==> src/rtl/mac_tx_stream_arbiter.sv <==
// Packet-level round-robin arbiter feeding the single MAC TX stream; a grant is held until tlast is accepted.
// Grant 1 cycle after request, then zero-latency pass-through; m_tready stalls reach only the granted requester.
module mac_tx_stream_arbiter #(
  parameter int N_PORTS   = 4,
  parameter int N_SYMBOLS = 8,
  parameter int W_SYMBOL  = 8,
  localparam int W_IDX    = $clog2(N_PORTS)
) (
  input  logic                                              i_clk,
  input  logic                                              i_reset,
  input  logic [N_PORTS-1:0]                                s_tvalid,
  input  logic [N_PORTS-1:0][N_SYMBOLS-1:0][W_SYMBOL-1:0]   s_tdata,
  input  logic [N_PORTS-1:0][N_SYMBOLS-1:0]                 s_tkeep,
  input  logic [N_PORTS-1:0]                                s_tlast,
  output logic [N_PORTS-1:0]                                s_tready,
  output logic                                              m_tvalid,
  output logic [N_SYMBOLS-1:0][W_SYMBOL-1:0]                m_tdata,
  output logic [N_SYMBOLS-1:0]                              m_tkeep,
  output logic                                              m_tlast,
  input  logic                                              m_tready,
  output logic                                              o_busy,
  output logic [W_IDX-1:0]                                  o_grant_idx,
  output logic                                              o_frame_done
);

  typedef enum logic {
    IDLE = 1'b0,
    BUSY = 1'b1
  } state_t;

  state_t           state;
  state_t           state_nxt;
  logic [W_IDX-1:0] rr_ptr;
  logic [W_IDX-1:0] grant_idx;
  logic [W_IDX-1:0] sel_idx;
  logic             sel_vld;
  logic             beat_acc;
  logic             last_acc;
  logic             frame_done;

  // base + off with off in 1..N_PORTS never exceeds 2*N_PORTS-1, so one subtract wraps it.
  function automatic logic [W_IDX-1:0] port_after(input logic [W_IDX-1:0] base, input int off);
    int sum;
    sum = int'(base) + off;
    if (sum >= N_PORTS) begin
      sum = sum - N_PORTS;
    end
    return W_IDX'(sum);
  endfunction

  always_comb begin
    sel_vld = 1'b0;
    sel_idx = '0;
    for (int i = 1; i <= N_PORTS; i++) begin
      if (!sel_vld && s_tvalid[port_after(rr_ptr, i)]) begin
        sel_vld = 1'b1;
        sel_idx = port_after(rr_ptr, i);
      end
    end
  end

  always_ff @(posedge i_clk) begin
    if (i_reset) begin
      state <= IDLE;
    end else begin
      state <= state_nxt;
    end
  end

  always_comb begin
    state_nxt = state;
    case (state)
      IDLE:    if (sel_vld)  state_nxt = BUSY;
      BUSY:    if (last_acc) state_nxt = IDLE;
      default: state_nxt = IDLE;
    endcase
  end

  // Idle drives zeros on every data lane so nothing undefined leaks to the MAC.
  always_comb begin
    s_tready = '0;
    m_tvalid = 1'b0;
    m_tdata  = '0;
    m_tkeep  = '0;
    m_tlast  = 1'b0;
    o_busy   = 1'b0;
    if (state == BUSY) begin
      o_busy              = 1'b1;
      m_tvalid            = s_tvalid[grant_idx];
      m_tdata             = s_tdata[grant_idx];
      m_tkeep             = s_tkeep[grant_idx];
      m_tlast             = s_tlast[grant_idx];
      s_tready[grant_idx] = m_tready;
    end
  end

  assign beat_acc = (state == BUSY) && m_tvalid && m_tready;
  assign last_acc = beat_acc && m_tlast;

  // The pointer only advances on a grant, so an idle link keeps the previous winner as the scan origin.
  always_ff @(posedge i_clk) begin
    if (i_reset) begin
      rr_ptr     <= W_IDX'(N_PORTS - 1);
      grant_idx  <= '0;
      frame_done <= 1'b0;
    end else begin
      frame_done <= last_acc;
      if ((state == IDLE) && sel_vld) begin
        grant_idx <= sel_idx;
        rr_ptr    <= sel_idx;
      end
    end
  end

  assign o_grant_idx  = grant_idx;
  assign o_frame_done = frame_done;

  a_ready_onehot: assert property (@(posedge i_clk) disable iff (i_reset) $onehot0(s_tready));
  a_valid_busy:   assert property (@(posedge i_clk) disable iff (i_reset) m_tvalid |-> o_busy);

endmodule

==> config.mk <==
export PLATFORM = asap7
export DESIGN_NAME = mac_tx_stream_arbiter
export DESIGN_NICKNAME = d
export VERILOG_FILES = /design/src/rtl/mac_tx_stream_arbiter.sv
export SDC_FILE = /design/constraint.sdc
export NUM_CORES = 1
export LEC_CHECK = 0
export ABC_CLOCK_PERIOD_IN_PS = 330
export BUFFER_PORTS_ARGS = -buffer_cell BUFx2_ASAP7_75t_R
export CAP_MARGIN = 15
export CORE_ASPECT_RATIO = 0.8
export CORE_MARGIN = 2
export CORE_UTILIZATION = 40
export CORNER = TC
export DETAILED_ROUTE_END_ITERATION = 10
export HOLD_SLACK_MARGIN = 2.0
export PLACE_DENSITY = 0.84
export SYNTH_ARGS = -nofsm -noshare
export SYNTH_HDL_FRONTEND = slang
export SYNTH_SLANG_ARGS = --single-unit
==> constraint.sdc <==
# times in ps, capacitances in fF
create_clock -name i_clk -period 330 [get_ports i_clk]
set_clock_uncertainty 15 [all_clocks]
set_input_delay 82.5 -clock i_clk [delete_from_list [all_inputs] [get_ports i_clk]]
set_output_delay 82.5 -clock i_clk [all_outputs]
set_load 5 [all_outputs]
**Yosys cells after proc, flatten, opt, wreduce, memory -nomap -nowiden**

Index checks and enable logic that the tools add are counted.

- Input port bits: 299
- Bits in registers: 6
- Output and inout port bits: 82
- Logic and storage cells: 74

- Reduce and logical (&&, ||, !) cells: 11
- Mux-type cells: 39
- Magnitude comparators: 10
- Add/subtract/negate cells: 8
- Bitwise gates (word level): 2

Operators with widths:

| cell | count |
|---|---|
| binary-select mux 64 bit (select 2 bit) | 1 |
| two-way mux 64 bit | 2 |
| binary-select mux 8 bit (select 2 bit) | 1 |
| two-way mux 1 bit | 16 |
| two-way mux 2 bit | 8 |
| two-way mux 8 bit | 2 |
| less-than comparator 2 x 3 -> 1 bit (second input constant) | 5 |
| binary-select mux 1 bit (select 2 bit) | 6 |
| >= comparator 3 bit (second input constant) | 3 |
| logical AND 1 bit | 8 |
| subtractor 2 x 1 -> 2 bit (second input constant) | 4 |
| adder 2 x 2 -> 3 bit (second input constant) | 2 |
| adder 2 x 3 -> 4 bit (second input constant) | 1 |
| bitwise AND 4 bit | 1 |
| >= comparator 4 x 3 -> 1 bit (second input constant) | 1 |
| two-way mux 4 bit | 1 |
| adder 2 x 1 -> 3 bit (second input constant) | 1 |
| zero test 1 bit | 3 |
| demux 1 bit (select 2 bit) | 1 |
| >= comparator 2 x 1 -> 1 bit (second input constant) | 1 |
| one-hot mux 1 bit (2 select lines) | 1 |
| NOT 1 bit | 1 |

**Longest topological paths before layout**

- Depth in word-level cells: 17
- Gate-level depth with buffers: 6
- Gate-level depth less buffers: 4

**Least setup slack after synthesis**

Ideal clock, no wire load.

- Kind: flip-flop to output port
- From: reg grant_idx[1], in the netlist o_grant_idx[1]
- To: out m_tdata[41] in the netlist's numbering
- Arrival: 219.3 ps
- Path buffers: 2
- Slack: 13.2 ps
- Stages on the path, launching flop included: 7
- Cells stage by stage: DFFHQNx1 -> INVx2 -> BUFx3 -> BUFx2 -> AO21x1 -> OR2x2 -> OA211x2

RTL lines:

| item | line | RTL |
|---|---|---|
| from (decl) | 34 | `logic [W_IDX-1:0] grant_idx;` |
| from (signal assigned) | 109 | `grant_idx <= sel_idx;` |
| to (decl) | 17 | `output logic [N_SYMBOLS-1:0][W_SYMBOL-1:0] m_tdata,` |

==> impl_metrics.csv <==
group,metric,value,unit
power,p_leak,99.4,nW
flow_run,maxCapViolCount,0,
floorplan,num_io_pins,381,
routing,vias,7142,
timing,slew_viol_final,0,
setup_path,r2r_cells,7,
grt,grt_pass1_wl,3730,um
layout,drive_gt1_frac,0.797,
layout,postLayoutCoreUtil,0.718,
cts,path_clk_slew,11,ps
grt,grt_max_degree,54,
synthesis,yosysSeqAreaShare,0.0338,
setup_path,crit_path_max_fanout,15,
synthesis,synth_cell_types,22,
routing,m4_wirelength,586,um
floorplan,die_x,16.7,um
routing,top_layer_used,"M5",
place,port_buffers,380,
cts,clock_latency,45,ps
setup_path,r2r_end,"state",
setup_path,r2r_slack,56,ps
routing,vias_per_cell,7.11,
timing,period_share,1.21,
floorplan,core_region_area,126,um2
timing,period_needed,398,ps
timing,fin_ws,-68.4,ps
setup_path,crit_type,"reg2out",
timing,rsz0062_at_grt,"yes",
grt,grt-ovfl-total,0,
outcome,violations,"negative setup slack",
routing,route.m3.wl,1050,um
synthesis,syn_inst,561,
synthesis,syn_nets,860,
routing,wirelength,2760,um
power,p_per_area,6180,nW/um2
cts,numCtsBuffers,3,
routing,ant_nets,0,
cts,htree_levels,1,
synthesis,syn_area,51.8,um2
place,gp_congestion,0.638,
layout,area_growth,74.9,%
grt,grt_usage,0.126,
cts,hold_buffers,0,
floorplan,fp.dieH,14.2,um
timing,tightest_slew,87.4,ps
grt,grt_pass1_vias,6333,
synthesis,ys_warn_count,1,
setup_path,end_kind,"primary output",
power,irDropWorstVdd,0.00181,V
timing,fmax,2.51,GHz
setup_path,required,233,ps
place,hpwl,2210,um
setup_path,reg2reg_from,"o_grant_idx[1]",
routing,drt_iter0_markers,190,
routing,drc,0,
outcome,status,"finished with violations",
layout,fin_nets,1231,
setup_path,cp.arrival,301,ps
cts,cts.sinks,6,
timing,setup_viol,77,
cts,root_buffer,"BUFx4",
routing,firstDrtPassIters,4,
min_path,min_from,"i_reset",
synthesis,syn_avg_cell_area,0.0924,um2
timing,relSlewSlack,0.727,
power,power,0.000560,W
floorplan,initial_core_util,0.411,
cts,tritoncts,"done",
routing,post_drt_wl_per_cell,2.75,um
min_path,holdPathStages,3,
min_path,hold_path_end,"o_grant_idx[1]",
min_path,min_path_type,"in2reg",
floorplan,die_area,237,um2
layout,diodes,0,
routing,wl_m2,785,um
floorplan,rows,37,
setup_path,startpoint_type,"register",
timing,hold_viol_final,0,
cts,clockBufferDepth,2,
synthesis,ys_seq_elements,6,
==> through the flow <==
step | TNS, ps | cells | setup slack (ps) | hold slack, ps | cell area [um2]
floorplan | 0 | 561 | 13.2 | 70.9 | 51.8
global placement | -1766 | 987 | -27.6 | 75.5 | 80.8
detailed placement | -1913 | 987 | -29.3 | 76.0 | 80.8
CTS | -4557 | 997 | -64.9 | 55.0 | 87.7
global route | -5173 | 1005 | -71.8 | 59.0 | 90.6
finish | -4774 | 1005 | -68.4 | 56.7 | 90.6
==> how the worst max path moves through the flow <==
stage                         from     endpoint  slack, ps  cells after the start
floorplan           o_grant_idx[1]  m_tdata[41]         13                      6
global placement    o_grant_idx[1]  m_tdata[51]        -28                      6
detailed placement  o_grant_idx[1]  m_tdata[51]        -29                      6
CTS                 o_grant_idx[1]  m_tdata[51]        -65                      7
global route        o_grant_idx[1]  m_tdata[47]        -72                      7
finish              o_grant_idx[1]  m_tdata[49]        -68                      7
==> cell usage after synthesis (all sizes together) <==
| master | number | share of area |
|---|---|---|
| AO21 | 147 | 0.25 |
| AND2 | 146 | 0.25 |
| OA211 | 78 | 0.18 |
| OR2 | 75 | 0.13 |
| BUF | 59 | 0.090 |
| INV | 17 | 0.015 |
| AND3 | 7 | 0.012 |
| OA21 | 7 | 0.014 |
| DFFHQN | 6 | 0.034 |
| NAND2 | 5 | 0.0084 |
| OR3 | 4 | 0.0068 |
| OR4 | 3 | 0.0059 |
| NOR2 | 2 | 0.0034 |
| AO221 | 1 | 0.0031 |
| AO32 | 1 | 0.0023 |
| AOI21 | 1 | 0.0023 |
| OA31 | 1 | 0.0042 |
| OAI22 | 1 | 0.0028 |
==> worst max-delay path, cell delays in order, from the launching register on <==
cell	delay (ps)
DFFHQNx3	75
BUFx12f	29
BUFx12f	21
AND2x2	24
AO21x1	22
OR2x2	22
OA211x2	36
BUFx6f	21
==> cell usage in the layout (no fill, tap or decap) <==
cell type and n:
BUFx4 5, OA211x2 78, DFFHQNx3 1, BUFx4f 2, AND3x1 7, BUFx3 20
AND2x4 9, INVx2 1, AO221x2 1, BUFx2 304, OA21x2 7, INVx1 14
NOR2x1 2, OA31x2 1, DFFHQNx2 1, AND2x2 137, BUFx6f 84, DFFHQNx1 4
OR4x1 3, BUFx12f 14, INVx6 1, AO32x1 1, INVx8 1, OR3x1 4
OAI22x1 1, AOI21x1 1, AO21x1 147, NAND2x1 5, OR2x2 75
==> registers in the layout (all words and copies together) (netlist names) <==
name / cells
o_frame_done: 1
state: 1
o_grant_idx: 2
rr_ptr: 2
==> repair_timing <==
item,4_1_cts,5_1_grt
gates cloned,2,4
pin swaps,0,15
setup buffers,4,5
endpoints found under the setup margin,77,77
gates resized for setup,222,45
==> layout make-up <==
cell class,count,area (um2)
Sequential cell,6,1.79
Clock buffer,4,0.379
Multi-Input combinational cell,479,45.2
Inverter,17,0.933
Tap cell,74,2.16
Fill cell,639,35.6
Timing Repair Buffer,425,40.2
==> cells by family after synthesis <==
| family | after synthesis | share of synthesized area |
|---|---|---|
| buffers and inverters | 76 | 0.105 |
| DFF | 6 | 0.0338 |
| and+or+nand+nor | 242 | 0.409 |
| AOI/OAI and AO/OA | 237 | 0.452 |
==> where the power goes <==
group,total (W),internal (W),switching [W]
Clock,0.0000273,0.0000191,0.00000821
Combinational,0.000506,0.000295,0.000210
Sequential,0.0000272,0.0000248,0.00000237
Total,0.000560,0.000339,0.000221
==> layer usage <==
layer / global-route usage / vias to the layer above
M1: - / 2684
M2: 0.229 / 3418
M3: 0.217 / 808
M4: 0.105 / 232
M5: 0.0793 / 0
M6: 0 / 0
M7: 0 / -
Note: power is estimated with default switching activity, not from simulation.
